`src/rtl/alu_issuer_pkg.sv`:
```
`default_nettype none
// ============================================================================
// alu_issuer_pkg : shared types, opcodes and helpers for alu_cmd_issuer
// Optional golden model is compiled in when ALU_CHECK_EN is defined.
// Revision: 1.0
// ============================================================================
package alu_issuer_pkg;

    localparam int DATA_W_DEF = 16;
    localparam int TAG_W_DEF  = 4;

    typedef enum logic [2:0] {
        ADD = 3'b000,
        SUB = 3'b001,
        AND = 3'b010,
        OR  = 3'b011,
        XOR = 3'b100
    } alu_op_e;

    typedef enum logic [0:0] {
        IDLE  = 1'b0,
        ISSUE = 1'b1
    } issuer_state_e;

    // Opcode is kept as raw bits so illegal codes travel to the ALU unchanged.
    typedef struct packed {
        logic [2:0]            op;
        logic [DATA_W_DEF-1:0] a;
        logic [DATA_W_DEF-1:0] b;
        logic [TAG_W_DEF-1:0]  tag;
    } alu_cmd_t;

    function automatic logic is_legal_op(input logic [2:0] op);
        return (op <= 3'b100);
    endfunction

`ifdef ALU_CHECK_EN
    function automatic logic [DATA_W_DEF-1:0] alu_golden(
        input logic [2:0]            op,
        input logic [DATA_W_DEF-1:0] a,
        input logic [DATA_W_DEF-1:0] b
    );
        case (alu_op_e'(op))
            ADD:     return a + b;
            SUB:     return a - b;
            AND:     return a & b;
            OR:      return a | b;
            XOR:     return a ^ b;
            default: return '0;
        endcase
    endfunction
`endif

endpackage
`default_nettype wire

```
`src/rtl/alu_cmd_issuer_fifo.sv`:
```
`default_nettype none
// ============================================================================
// sync_fifo : single-clock FIFO, power-of-two DEPTH, registered count
// Revision: 1.0
// ============================================================================
module sync_fifo #(
    parameter int WIDTH = 8,
    parameter int DEPTH = 4
) (
    input  logic                       clk,
    input  logic                       rst_n,
    input  logic                       push,
    input  logic [WIDTH-1:0]           wdata,
    input  logic                       pop,
    output logic [WIDTH-1:0]           rdata,
    output logic                       full,
    output logic                       empty,
    output logic [$clog2(DEPTH):0]     count
);

    localparam int AW    = $clog2(DEPTH);
    localparam int CNT_W = AW + 1;

    logic [WIDTH-1:0] mem_q [DEPTH];
    logic [AW-1:0]    wr_ptr_q, wr_ptr_d;
    logic [AW-1:0]    rd_ptr_q, rd_ptr_d;
    logic [CNT_W-1:0] count_q, count_d;
    logic             do_push, do_pop;

    // Flags depend on the registered count only, so a same-cycle pop never frees a slot.
    assign full    = (count_q == CNT_W'(DEPTH));
    assign empty   = (count_q == '0);
    assign count   = count_q;
    assign rdata   = mem_q[rd_ptr_q];
    assign do_push = push && !full;
    assign do_pop  = pop && !empty;

    always_comb begin
        wr_ptr_d = wr_ptr_q;
        rd_ptr_d = rd_ptr_q;
        count_d  = count_q;
        if (do_push) wr_ptr_d = wr_ptr_q + 1'b1;
        if (do_pop)  rd_ptr_d = rd_ptr_q + 1'b1;
        case ({do_push, do_pop})
            2'b10:   count_d = count_q + 1'b1;
            2'b01:   count_d = count_q - 1'b1;
            default: count_d = count_q;
        endcase
    end

    always_ff @(posedge clk or negedge rst_n) begin
        if (!rst_n) begin
            wr_ptr_q <= '0;
            rd_ptr_q <= '0;
            count_q  <= '0;
        end else begin
            wr_ptr_q <= wr_ptr_d;
            rd_ptr_q <= rd_ptr_d;
            count_q  <= count_d;
        end
    end

    always_ff @(posedge clk) begin
        if (do_push) mem_q[wr_ptr_q] <= wdata;
    end

endmodule
`default_nettype wire

```
`src/rtl/alu_cmd_issuer.sv`:
```
`default_nettype none
// ============================================================================
// alu_cmd_issuer : queues ALU commands, drives registered operands, returns
// tagged results. Define ALU_CHECK_EN to enable the sticky golden-model check.
// Revision: 1.0
// ============================================================================
module alu_cmd_issuer
    import alu_issuer_pkg::*;
#(
    parameter int DATA_W = DATA_W_DEF,
    parameter int DEPTH  = 4,
    parameter int TAG_W  = TAG_W_DEF
) (
    input  logic              clk,
    input  logic              rst_n,
    input  logic              cmd_valid,
    output logic              cmd_ready,
    input  logic [2:0]        cmd_op,
    input  logic [DATA_W-1:0] cmd_a,
    input  logic [DATA_W-1:0] cmd_b,
    input  logic [TAG_W-1:0]  cmd_tag,
    output logic [DATA_W-1:0] alu_a,
    output logic [DATA_W-1:0] alu_b,
    output logic [2:0]        alu_fsel,
    input  logic [DATA_W-1:0] alu_out,
    output logic              rsp_valid,
    input  logic              rsp_ready,
    output logic [DATA_W-1:0] rsp_data,
    output logic [TAG_W-1:0]  rsp_tag,
    output logic              rsp_zero,
    output logic              rsp_illegal,
    output logic              busy,
    output logic              err_mismatch
);

    localparam int CMD_W = $bits(alu_cmd_t);
    localparam int CNT_W = $clog2(DEPTH) + 1;

    alu_cmd_t          cmd_in;
    alu_cmd_t          fifo_head;
    logic              fifo_push, fifo_pop, fifo_full, fifo_empty;
    logic [CNT_W-1:0]  fifo_count;

    issuer_state_e     state_q, state_d;
    logic              capture;
    logic              slot_free;

    logic [DATA_W-1:0] alu_a_q, alu_a_d;
    logic [DATA_W-1:0] alu_b_q, alu_b_d;
    logic [2:0]        alu_fsel_q, alu_fsel_d;
    logic [TAG_W-1:0]  tag_q, tag_d;
    logic              illegal_q, illegal_d;
    logic              rsp_valid_q, rsp_valid_d;
    logic [DATA_W-1:0] rsp_data_q, rsp_data_d;
    logic [TAG_W-1:0]  rsp_tag_q, rsp_tag_d;
    logic              rsp_zero_q, rsp_zero_d;
    logic              rsp_illegal_q, rsp_illegal_d;

    always_comb begin
        cmd_in     = '0;
        cmd_in.op  = cmd_op;
        cmd_in.a   = DATA_W_DEF'(cmd_a);
        cmd_in.b   = DATA_W_DEF'(cmd_b);
        cmd_in.tag = TAG_W_DEF'(cmd_tag);
    end

    assign cmd_ready = !fifo_full;
    assign fifo_push = cmd_valid && !fifo_full;

    sync_fifo #(
        .WIDTH (CMD_W),
        .DEPTH (DEPTH)
    ) u_fifo (
        .clk   (clk),
        .rst_n (rst_n),
        .push  (fifo_push),
        .wdata (cmd_in),
        .pop   (fifo_pop),
        .rdata (fifo_head),
        .full  (fifo_full),
        .empty (fifo_empty),
        .count (fifo_count)
    );

    // The response register is free if empty or being drained this cycle.
    assign slot_free = !rsp_valid_q || rsp_ready;

    always_ff @(posedge clk or negedge rst_n) begin
        if (!rst_n) state_q <= IDLE;
        else        state_q <= state_d;
    end

    always_comb begin
        state_d  = state_q;
        fifo_pop = 1'b0;
        capture  = 1'b0;
        case (state_q)
            IDLE: begin
                if (!fifo_empty) begin
                    fifo_pop = 1'b1;
                    state_d  = ISSUE;
                end
            end
            ISSUE: begin
                if (slot_free) begin
                    capture = 1'b1;
                    if (!fifo_empty) fifo_pop = 1'b1;
                    else             state_d  = IDLE;
                end
            end
            default: state_d = IDLE;
        endcase
    end

    always_comb begin
        alu_a_d       = alu_a_q;
        alu_b_d       = alu_b_q;
        alu_fsel_d    = alu_fsel_q;
        tag_d         = tag_q;
        illegal_d     = illegal_q;
        rsp_valid_d   = rsp_valid_q;
        rsp_data_d    = rsp_data_q;
        rsp_tag_d     = rsp_tag_q;
        rsp_zero_d    = rsp_zero_q;
        rsp_illegal_d = rsp_illegal_q;
        if (fifo_pop) begin
            alu_a_d    = DATA_W'(fifo_head.a);
            alu_b_d    = DATA_W'(fifo_head.b);
            alu_fsel_d = fifo_head.op;
            tag_d      = TAG_W'(fifo_head.tag);
            illegal_d  = !is_legal_op(fifo_head.op);
        end
        if (capture) begin
            rsp_valid_d   = 1'b1;
            rsp_data_d    = alu_out;
            rsp_tag_d     = tag_q;
            rsp_zero_d    = (alu_out == '0);
            rsp_illegal_d = illegal_q;
        end else if (rsp_ready) begin
            rsp_valid_d   = 1'b0;
        end
    end

    always_ff @(posedge clk or negedge rst_n) begin
        if (!rst_n) begin
            alu_a_q       <= '0;
            alu_b_q       <= '0;
            alu_fsel_q    <= '0;
            tag_q         <= '0;
            illegal_q     <= 1'b0;
            rsp_valid_q   <= 1'b0;
            rsp_data_q    <= '0;
            rsp_tag_q     <= '0;
            rsp_zero_q    <= 1'b0;
            rsp_illegal_q <= 1'b0;
        end else begin
            alu_a_q       <= alu_a_d;
            alu_b_q       <= alu_b_d;
            alu_fsel_q    <= alu_fsel_d;
            tag_q         <= tag_d;
            illegal_q     <= illegal_d;
            rsp_valid_q   <= rsp_valid_d;
            rsp_data_q    <= rsp_data_d;
            rsp_tag_q     <= rsp_tag_d;
            rsp_zero_q    <= rsp_zero_d;
            rsp_illegal_q <= rsp_illegal_d;
        end
    end

`ifdef ALU_CHECK_EN
    logic              err_q, err_d;
    logic [DATA_W-1:0] golden;

    assign golden = DATA_W'(alu_golden(alu_fsel_q, DATA_W_DEF'(alu_a_q), DATA_W_DEF'(alu_b_q)));

    always_comb begin
        err_d = err_q;
        if (capture && (alu_out != golden)) err_d = 1'b1;
    end

    always_ff @(posedge clk or negedge rst_n) begin
        if (!rst_n) err_q <= 1'b0;
        else        err_q <= err_d;
    end

    assign err_mismatch = err_q;
`else
    assign err_mismatch = 1'b0;
`endif

    assign alu_a       = alu_a_q;
    assign alu_b       = alu_b_q;
    assign alu_fsel    = alu_fsel_q;
    assign rsp_valid   = rsp_valid_q;
    assign rsp_data    = rsp_data_q;
    assign rsp_tag     = rsp_tag_q;
    assign rsp_zero    = rsp_zero_q;
    assign rsp_illegal = rsp_illegal_q;
    assign busy        = (fifo_count != '0) || (state_q == ISSUE) || rsp_valid_q;

endmodule
`default_nettype wire

```
`config.mk`:
```
export PLATFORM = ihp-sg13g2
export DESIGN_NAME = alu_cmd_issuer
export DESIGN_NICKNAME = d
export VERILOG_FILES = /design/src/rtl/alu_issuer_pkg.sv /design/src/rtl/alu_cmd_issuer_fifo.sv /design/src/rtl/alu_cmd_issuer.sv
export SDC_FILE = /design/constraint.sdc
export NUM_CORES = 1
export LEC_CHECK = 0
export BUFFER_PORTS_ARGS = -buffer_cell sg13g2_buf_2
export CORE_ASPECT_RATIO = 0.75
export CORE_MARGIN = 30
export CORE_UTILIZATION = 55
export DETAILED_ROUTE_END_ITERATION = 8
export PLACE_DENSITY_LB_ADDON = 0.3
export SKIP_CTS_REPAIR_TIMING = 1
export SYNTH_ARGS = -nofsm -noshare
export SYNTH_HDL_FRONTEND = slang
export SYNTH_SLANG_ARGS = --single-unit
```
`constraint.sdc`:
```
create_clock -name clk -period 1.35 [get_ports clk]
set_input_delay 0.27 -clock clk [delete_from_list [all_inputs] [get_ports clk]]
set_output_delay 0.27 -clock clk [all_outputs]
set_load 0.01 [all_outputs]
```
# After elaboration in Yosys (flattened, before gate mapping)
# Memories as Yosys holds them, arrays and structs flattened.
# Index checks and enable logic that the tools add are counted.
# totals
regBits	71
inputBits	59
mem_bits_rw	156
mem_count	1
output_inout_bits	61
word_cells	51
# classes
bitwise_logic	1
n_addsub	4
n_mux	12
n_eq_ne	3
n_reduce_logical	15
magnitude_cmp	1
# mem_list
name	depth	word_bits	rd	rd_clocked_by_memory_dff	write_ports	line_no	text
u_fifo.mem_q	4	39	1	0	1	alu_cmd_issuer_fifo.sv:24	logic [WIDTH-1:0] mem_q [DEPTH];
# op_table
operator	n
$logic_not A16 Y1	1
$mux W1	9
$pmux W3 S2	1
$add A2 B1 Y2 const B	2
$logic_not A1 Y1	4
$pmux W1 S2	2
$reduce_bool A2 Y1	2
$add A3 B1 Y3 const B	1
$eq A3 B3 Y1 const B	1
$le A3 B3 Y1 const B	1
$logic_and A1 B1 Y1	3
$logic_not A3 Y1	1
$logic_or A1 B1 Y1	3
$reduce_bool A3 Y1	1
$sub A3 B1 Y3 const B	1
$eq A2 B1 Y1 const B	1
$eq A2 B2 Y1 const B	1
$not A1 Y1	1

# Logic depth before layout (Yosys ltp)
# Gate-level depths: netlist (run 1).
# logic_depth
depth_word	7
ltp_mapped	8
mapped_depth_nobuf	4

# By module
# Synthesis (run 1) repeated with hierarchy kept, for this count alone.
# unflattened
hier_cells	582
area_unflattened_um2	17837.4
# by_module_without_submodules
mod	seq_area_each_um2	area_each_um2	n_inst	cells_per_inst
sync_fifo	7985.2	13132.6	1	429
alu_cmd_issuer	3135.3	4704.7	1	153

# Worst setup path before layout (run 1)
# OpenSTA, ideal clock, no wires.
# synth_path
path_type	register to register
start	register u_fifo.count_q[0], in the netlist u_fifo.count[0]
end	memory u_fifo.mem_q[0][28] (netlist name)
setup_slack_ps	203
arrival_time_ps	1026
synth_period_minus_slack_ps	1147
path_buffers	3
setup_time_ps	122
path_stages_with_launch	8
required_ps	1228
path_cell_list	dfrbpq_1 -> buf_16 -> nor2_2 -> a21o_2 -> nor3_2 -> buf_8 -> buf_16 -> mux2_1
# synth_via
elab_chain_len	6
# synth_lines
element	line_no	text
from (decl)	alu_cmd_issuer_fifo.sv:27	logic [CNT_W-1:0] count_q, count_d;
from (signal assigned)	alu_cmd_issuer_fifo.sv:59	count_q <= count_d;
$eq A3 B3 Y1 (*)	alu_cmd_issuer_fifo.sv:31	assign full = (count_q == CNT_W'(DEPTH));
$logic_not A1 Y1 (*)	alu_cmd_issuer_fifo.sv:35, alu_cmd_issuer.sv:68	
$logic_and A1 B1 Y1	alu_cmd_issuer.sv:68	assign fifo_push = cmd_valid && !fifo_full;
$logic_and A1 B1 Y1 (*)	alu_cmd_issuer_fifo.sv:35	assign do_push = push && !full;
$mux W1 (*)	alu_cmd_issuer_fifo.sv:64	if (do_push) mem_q[wr_ptr_q] <= wdata;
$mux W1 (implied by the code) (*)	alu_cmd_issuer_fifo.sv:64	
to (decl)	alu_cmd_issuer_fifo.sv:24	
# Every way passes the cells marked *; elsewhere a longest branch is shown, timed or not.

# Worst setup path in the final report (run 1)
# layout_path
start	register u_fifo.count_q[2], in the netlist u_fifo.count[2]
end	output busy
# layout_via
elab_chain_len	3
# layout_lines
element	line_no	text
$reduce_bool A3 Y1	alu_cmd_issuer.sv:199	assign busy = (fifo_count != '0) || (state_q == ISSUE) || rsp_valid_q;
$logic_or A1 B1 Y1 (2 in series)	alu_cmd_issuer.sv:199	
to (decl)	alu_cmd_issuer.sv:32	output logic busy,
# Every way passes these cells.

==> results.sh, run 1 <==
export IMPL_io_pins=120
export IMPL_cp_start_kind="register"
export IMPL_avgSynthCellArea_um2=30.8
export IMPL_endpoint_kind="output port"
export IMPL_path_max_fanout=8
export IMPL_gp_congestion=0.569
export IMPL_grt_max_degree=9
export IMPL_diodes=0
export IMPL_n_tap_cell=0
export IMPL_synthMuxAreaShare_pct=30.7
export IMPL_synth_cell_types=36
export IMPL_placementRows=40
export IMPL_htree_levels=3
export IMPL_hold_path_class="in -> reg"
export IMPL_fill_cells=1255
export IMPL_whs_path_depth=2
export IMPL_place_area_um2=20000
export IMPL_arrival_ns=0.98
export IMPL_seq_area_frac_synth_pct=63.0
export IMPL_area_growth_pct=23.3
export IMPL_dp_cells=870
export IMPL_tightest_slew_ns=0.305
export IMPL_finalWirelength_mm=30.9
export IMPL_period_share_pct=92.9
export IMPL_yosys_warnings=1
export IMPL_setup_viol=0
export IMPL_final_area_um2=21700
export IMPL_routedWlPerCell_um=33.9
export IMPL_drt_iter0_drc=157
export IMPL_power_leakage_nw=783
export IMPL_dieHeight_um=215
export IMPL_numCtsBuffers=38
export IMPL_die_area_um2=57400
export IMPL_drv_cap=0
export IMPL_r2r_end="u_fifo.mem_q[3][23]"
export IMPL_cts_buffer_depth=3
export IMPL_clock_root_buffer="buf_8"
export IMPL_drv_slew=0
export IMPL_cts_reportedPaths_clkPinSlew_ns=0.02
export IMPL_ir_drop_uv=19100
export IMPL_synth_compound_area_share_pct=0.607
export IMPL_ys_ff_latch=227
export IMPL_vias=5376
export IMPL_grt_pass1_vias=6062
export IMPL_synth_comb_area_leader="multiplexers"
export IMPL_die_x_um=267
export IMPL_fin_crit_ns=1.25
export IMPL_drive_above_1_share_pct=23.0
export IMPL_grt_setup_unrepaired="false"
export IMPL_cts_tree="built"
export IMPL_whs_ns=0.187
export IMPL_ys_flop_type="dfrbpq_1"
export IMPL_worstRegToRegCells=6
export IMPL_crit_type="reg -> out"
export IMPL_finalNonFillerCells=912
export IMPL_grt_first_pass_wirelength_mm=46.5
export IMPL_drv_fanout=0
export IMPL_synth_area_um2=17600
export IMPL_cts_sinks=227
export IMPL_fin_skew_ns=0.00772
export IMPL_syn_inst=573
export IMPL_dpl_hpwl_mm=24.0
export IMPL_clock_latency_ns=0.29
export IMPL_setup_tns_final_ns=0
export IMPL_ff2ff_setup_slack_ns=0.14
export IMPL_yosys_area_share_simple_pct=1.68
export IMPL_ant_nets=0
export IMPL_required_ns=1.08
export IMPL_fmax_mhz=797
export IMPL_grt_overflow=0
export IMPL_utilization_pct=69.7
export IMPL_drc_errors=0
export IMPL_r2r_start="u_fifo.count[1]"
export IMPL_relSlewSlack_pct=87.8
export IMPL_layout_common_cells="dfrbpq_1, mux2_1, tiehi"
export IMPL_start_util_pct=56.5
export IMPL_min_from="alu_out[6]"
export IMPL_fin_nets=969
export IMPL_core_um2=31200
export IMPL_firstDrtPassIters=4
export IMPL_antenna_found_initial=0
export IMPL_vias_per_cell=5.89
export IMPL_min_to="rsp_data[6]"
export IMPL_grt_util_all_layers_pct=7.06
export IMPL_status="completed"
export IMPL_synth_xor_area_share_pct=0.411
export IMPL_hold_viol=0
export IMPL_power_density_nw_per_um2=1320
export IMPL_layout_commonest_cell="dfrbpq_1"
export IMPL_io_buffers=118
==> power breakdown <==
part / switching, W / internal (W)
registers: 0.00124 / 0.0139
clock network: 0.00195 / 0.00403
logic: 0.00269 / 0.00490
total: 0.00587 / 0.0228
==> per-stage QoR <==
stage               setup slack (ns)  power [W]
finish                        0.0959     0.0287
global placement               0.157     0.0225
detailed placement             0.128     0.0229
floorplan                      0.203     0.0205
global route                  0.0224     0.0298
CTS                           0.0304     0.0289
==> logic make-up after synthesis <==
family | Yosys count
multiplexers | 256
flip-flops | 227
buffers and inverters | 44
AND/OR/NAND/NOR | 29
AO/OA/AOI/OAI | 10
XOR/XNOR | 5
other | 2
==> synth_stat cells, drive strengths merged (2+ instances only) <==
cell / instances / area share (%)
dfrbpq: 227 / 63
mux2: 217 / 22
buf: 42 / 3.4
mux4: 39 / 8.4
a21oi: 5 / 0.29
nand2: 5 / 0.21
xnor2: 5 / 0.41
nand2b: 4 / 0.21
nor4: 4 / 0.25
o21ai: 3 / 0.15
inv: 2 / 0.093
nand3: 2 / 0.10
nand3b: 2 / 0.14
nor2: 2 / 0.10
nor3: 2 / 0.14
or3: 2 / 0.15
==> final cells by class <==
class	instances	area (um2)	area share (%)
Clock buffer	42	1710	7.86
Tie cell	157	1140	5.24
Inverter	2	16.3	0.0751
Sequential cell	227	11100	51.1
Multi-Input combinational cell	300	5900	27.1
Timing Repair Buffer	184	1860	8.56
==> worst max-delay path by stage <==
stage | start | to | slack [ns] | depth (start not counted)
finish | u_fifo.count[2] | busy | 0.1 | 3
global route | u_fifo.count[1] | busy | 0.02 | 3
CTS | u_fifo.count[2] | busy | 0.03 | 3
detailed placement | cmd_valid | u_fifo.mem_q[3][1] | 0.13 | 7
global placement | cmd_valid | u_fifo.mem_q[0][16] | 0.16 | 7
floorplan | u_fifo.count[0] | u_fifo.mem_q[0][28] | 0.20 | 7
==> sequential cells by signal, indices dropped and copies added, names as in the netlist <==
| signal | count |
|---|---|
| u_fifo.mem_q | 156 |
| alu_a | 16 |
| alu_b | 16 |
| rsp_data | 16 |
| rsp_tag | 4 |
| tag_q | 4 |
| alu_fsel | 3 |
| u_fifo.count | 3 |
| u_fifo.rd_ptr_q | 2 |
| u_fifo.wr_ptr_q | 2 |
| illegal_q | 1 |
| rsp_illegal | 1 |
| rsp_valid | 1 |
| rsp_zero | 1 |
| state_q | 1 |
==> routing by layer <==
metal	routed length [um]	vias up	part of all wire, %	GRT usage (%)
Metal1	-	2850	-	-
Metal4	116	0	0.37	0
Metal2	16000	2499	52	16.3
Metal3	14900	27	48	12.4
Metal5	0	-	0	0
==> worst max-delay path, cell delays in order (launching register included) <==
cell,delay (ns)
dfrbpq_2,0.22
or3_2,0.22
or3_1,0.16
buf_2,0.10
No activity file was read; power rests on OpenSTA's default activity.
==> run 2, diff against run 1 <==
--- a/config.mk
+++ b/config.mk
@@ -6,10 +6,11 @@
 export NUM_CORES = 1
 export LEC_CHECK = 0
 export BUFFER_PORTS_ARGS = -buffer_cell sg13g2_buf_2
-export CORE_ASPECT_RATIO = 0.75
+export CAP_MARGIN = 0
 export CORE_MARGIN = 30
 export CORE_UTILIZATION = 55
 export DETAILED_ROUTE_END_ITERATION = 8
+export HOLD_SLACK_MARGIN = 0.06
 export PLACE_DENSITY_LB_ADDON = 0.3
 export SKIP_CTS_REPAIR_TIMING = 1
 export SYNTH_ARGS = -nofsm -noshare
==> results.sh, run 2 (synthesized netlist as in run 1, its figures left out) <==
export IMPL_die_area_um2=57200
export IMPL_hold_viol=0
export IMPL_n_tap_cell=0
export IMPL_worstRegToRegCells=6
export IMPL_routedWlPerCell_um=34.0
export IMPL_fill_cells=1327
export IMPL_io_buffers=118
export IMPL_cts_reportedPaths_clkPinSlew_ns=0.02
export IMPL_seq_area_um2=11100
export IMPL_ir_drop_uv=12500
export IMPL_vias=5388
export IMPL_diodes=0
export IMPL_required_ns=1.52
export IMPL_fin_crit_ns=1.29
export IMPL_setup_viol=0
export IMPL_setup_tns_final_ns=0
export IMPL_crit_type="reg -> reg"
export IMPL_clock_root_buffer="buf_8"
export IMPL_drv_cap=0
export IMPL_ff2ff_setup_slack_ns=0.06
export IMPL_cts_buffer_depth=3
export IMPL_period_share_pct=95.4
export IMPL_fin_skew_ns=0.00696
export IMPL_layout_common_cells="dfrbpq_1, mux2_1, tiehi"
export IMPL_numCtsBuffers=38
export IMPL_power_density_nw_per_um2=1320
export IMPL_drv_slew=0
export IMPL_area_growth_pct=22.7
export IMPL_relSlewSlack_pct=89.0
export IMPL_firstDrtPassIters=4
export IMPL_ant_nets=0
export IMPL_clock_latency_ns=0.29
export IMPL_multi_input_area_um2=5900
export IMPL_grt_first_pass_wirelength_mm=47.2
export IMPL_finalNonFillerCells=909
export IMPL_die_x_um=239
export IMPL_grt_max_degree=9
export IMPL_grt_setup_unrepaired="false"
export IMPL_antenna_found_initial=0
export IMPL_grt_util_all_layers_pct=7.15
export IMPL_drt_iter0_drc=209
export IMPL_tightest_slew_ns=0.276
export IMPL_start_util_pct=55.6
export IMPL_power_leakage_nw=814
export IMPL_final_area_um2=21700
export IMPL_drive_above_1_share_pct=22.8
export IMPL_status="completed"
export IMPL_cts_sinks=227
export IMPL_drv_fanout=0
export IMPL_dpl_hpwl_mm=23.5
export IMPL_place_area_um2=19900
export IMPL_vias_per_cell=5.93
export IMPL_finalWirelength_mm=30.9
export IMPL_layout_commonest_cell="dfrbpq_1"
export IMPL_gp_congestion=0.572
export IMPL_largest_reg_flops=156
export IMPL_drc_errors=0
export IMPL_grt_overflow=0
export IMPL_fmax_mhz=776
export IMPL_arrival_ns=1.46
export IMPL_placementRows=47
export IMPL_cts_tree="built"
export IMPL_io_pins=120
export IMPL_whs_path_depth=2
export IMPL_core_um2=31700
export IMPL_path_max_fanout=8
export IMPL_total_power_w=0.0286
export IMPL_htree_levels=3
export IMPL_dieHeight_um=239
export IMPL_hold_path_class="in -> reg"
export IMPL_fin_nets=966
export IMPL_cp_start_kind="register"
export IMPL_regMostFlops="u_fifo.mem_q"
export IMPL_endpoint_kind="register"
export IMPL_dp_cells=867
export IMPL_grt_pass1_vias=6182
## run 2: critical path, cell delays in order (launching register included)
cell	delay, ns
dfrbpq_1	0.28
nor2_2	0.10
a21oi_2	0.13
and3_1	0.19
buf_8	0.11
buf_1	0.16
mux2_1	0.20
## run 2: worst paths after layout
| path | to | start |
|---|---|---|
| worst max register to register | u_fifo.mem_q[1][19] | u_fifo.count[0] |
| min in group asynchronous | alu_b[9] | rst_n |
| max in group asynchronous | alu_b[2] | rst_n |
| worst max-delay path | u_fifo.mem_q[1][19] | u_fifo.count[0] |
| worst min register to register | rsp_zero | rsp_zero |
| worst min-delay path | rsp_data[2] | alu_out[2] |
## run 2: cell type report
class                           instances  area share, %
Multi-Input combinational cell        300           27.2
Sequential cell                       227           51.3
Tie cell                              157           5.26
Inverter                                2         0.0754
Clock buffer                           42           7.89
Timing Repair Buffer                  181           8.18
## run 2: metrics by stage
step	hold WS (ns)	setup WS (ns)	utilization (%)
floorplan	0.262	0.203	-
global placement	0.276	0.153	62.9
detailed placement	0.295	0.120	62.9
CTS	0.168	0.0596	68.3
global route	0.156	0.00148	68.3
finish	0.192	0.0619	68.3
## run 2: power by group
group          switching (W)  internal (W)
registers            0.00126        0.0139
clock network        0.00196       0.00403
logic                0.00268       0.00483
total                0.00589        0.0227
## run 2: metal layers
metal   wire (um)  GRT usage, %  vias up  part of all wire [%]
Metal5          0             0        -                     0
Metal4        278             0        0                  0.90
Metal3      14400          12.0       32                    47
Metal2      16300          17.2     2510                    53
Metal1          -             -     2846                     -
==> run 3, diff against run 2 <==
--- a/config.mk
+++ b/config.mk
@@ -5,12 +5,12 @@
 export SDC_FILE = /design/constraint.sdc
 export NUM_CORES = 1
 export LEC_CHECK = 0
-export BUFFER_PORTS_ARGS = -buffer_cell sg13g2_buf_2
 export CAP_MARGIN = 0
 export CORE_MARGIN = 30
 export CORE_UTILIZATION = 55
 export DETAILED_ROUTE_END_ITERATION = 8
-export HOLD_SLACK_MARGIN = 0.06
+export DONT_BUFFER_PORTS = 1
+export HOLD_SLACK_MARGIN = 0.15
 export PLACE_DENSITY_LB_ADDON = 0.3
 export SKIP_CTS_REPAIR_TIMING = 1
 export SYNTH_ARGS = -nofsm -noshare
==> results.sh, run 3 (synthesized netlist as in run 1, its figures left out) <==
export IMPL_status="finished with violations"
export IMPL_violations="fanout limit"
export IMPL_fin_crit_ns=1.25
export IMPL_cpPeakStageDelay_ns=0.27
export IMPL_wl_metal3_mm=13.9
export IMPL_layout_common_cells="dfrbpq_1, mux2_1, tiehi"
export IMPL_crit_chain="nor2_2, a21oi_2, and3_1, buf_8, buf_2, mux2_1"
export IMPL_gp_congestion=0.567
export IMPL_clock_root_buffer="buf_8"
export IMPL_core_um2=31700
export IMPL_drt_iter0_drc=207
export IMPL_crit_type="reg -> reg"
export IMPL_arrival_ns=1.42
export IMPL_tightest_slew_ns=0.498
export IMPL_drv_slew=0
export IMPL_firstDrtPassIters=4
export IMPL_vias_per_cell=6.18
export IMPL_grt_max_degree=72
export IMPL_cts_tree="built"
export IMPL_dpl_hpwl_mm=21.9
export IMPL_fin_skew_ns=0.00730
export IMPL_setup_viol=0
export IMPL_drv_fanout=4
export IMPL_io_buffers=0
export IMPL_n_tap_cell=0
export IMPL_routedWlPerCell_um=36.4
export IMPL_crit_family="buffers and inverters"
export IMPL_grt_setup_unrepaired="false"
export IMPL_fin_nets=903
export IMPL_drc_errors=0
export IMPL_antenna_found_initial=0
export IMPL_path_max_fanout=8
export IMPL_cp_start_kind="register"
export IMPL_layout_commonest_cell="dfrbpq_1"
export IMPL_grt_pass1_vias=5534
export IMPL_ir_drop_uv=18000
export IMPL_drv_cap=0
export IMPL_power_density_nw_per_um2=1310
export IMPL_endpoint_kind="register"
export IMPL_relSlewSlack_pct=80.1
export IMPL_dieHeight_um=239
export IMPL_critPathBufInv=2
export IMPL_finalWirelength_mm=30.8
export IMPL_setup_slack_ns=0.0983
export IMPL_htree_levels=3
export IMPL_vias=5227
export IMPL_clock_latency_ns=0.29
export IMPL_hold_path_class="in -> async"
export IMPL_cts_reportedPaths_clkPinSlew_ns=0.02
export IMPL_power_leakage_nw=827
export IMPL_pre_cts_slack_ns=0.0859
export IMPL_cts_buffer_depth=3
export IMPL_largest_reg_flops=156
export IMPL_setup_tns_final_ns=0
export IMPL_wl_metal2_mm=16.7
export IMPL_fill_cells=1285
export IMPL_cts_sinks=227
export IMPL_io_pins=120
export IMPL_grt_first_pass_wirelength_mm=44.4
export IMPL_regMostFlops="u_fifo.mem_q"
export IMPL_grt_util_all_layers_pct=6.78
export IMPL_metal4_length_um=197
export IMPL_crit_slowest_cell="dfrbpq_1"
export IMPL_drive_above_1_share_pct=10.3
export IMPL_start_util_pct=55.6
export IMPL_die_x_um=239
export IMPL_required_ns=1.51
export IMPL_grt_overflow=0
export IMPL_ant_nets=0
export IMPL_hold_viol=0
export IMPL_area_growth_pct=22.4
export IMPL_placementRows=47
export IMPL_fmax_mhz=799
export IMPL_diodes=0
export IMPL_die_area_um2=57200
export IMPL_period_share_pct=92.7
export IMPL_numCtsBuffers=38
[run 3: area by class of cell]
type	count	area (um2)	area share [%]
clock buffer	42	1710	7.91
inverter	2	16.3	0.0756
multi-input combinational	300	5900	27.3
sequential	227	11100	51.5
tie	157	1140	5.27
timing repair buffer	118	1720	7.95
[run 3: metrics by stage]
step	cells	hold WS (ns)	cell area [um2]	utilization, %	power (W)
2_1_floorplan	728	0.262	18800	-	0.0205
4_1_cts	784	0.0861	20600	64.8	0.0282
3_3_place_gp	742	0.290	18800	59.4	0.0219
3_5_place_dp	742	0.297	18800	59.4	0.0222
5_1_grt	846	0.155	21600	68.1	0.0294
6_report	846	0.190	21600	68.1	0.0282
[run 3: path summary, 6_finish.rpt]
path | start | slack [ns] | cells past startpoint | endpoint
max | u_fifo.count[0] | 0.1 | 6 | u_fifo.mem_q[1][38]
min | rst_n | 0.19 | 1 | alu_b[9]
max reg2reg | u_fifo.count[0] | 0.1 | 6 | u_fifo.mem_q[1][38]
min reg2reg | illegal_q | 0.30 | 2 | illegal_q
max in group asynchronous | rst_n | 0.40 | 1 | alu_b[0]
min in group clk | cmd_valid | 0.20 | 3 | u_fifo.wr_ptr_q[0]
[run 3: metal layers]
layer	part of all wire, %	vias to the layer above	track usage, %
Metal1	-	2720	-
Metal2	54	2470	16.2
Metal3	45	37	11.4
Metal4	0.64	0	0
Metal5	0	-	0
[run 3: report_power, final]
group / internal (W) / switching [W] / total, W
sequential: 0.0139 / 0.00159 / 0.0155
clock: 0.00403 / 0.00196 / 0.00599
combinational: 0.00455 / 0.00222 / 0.00677
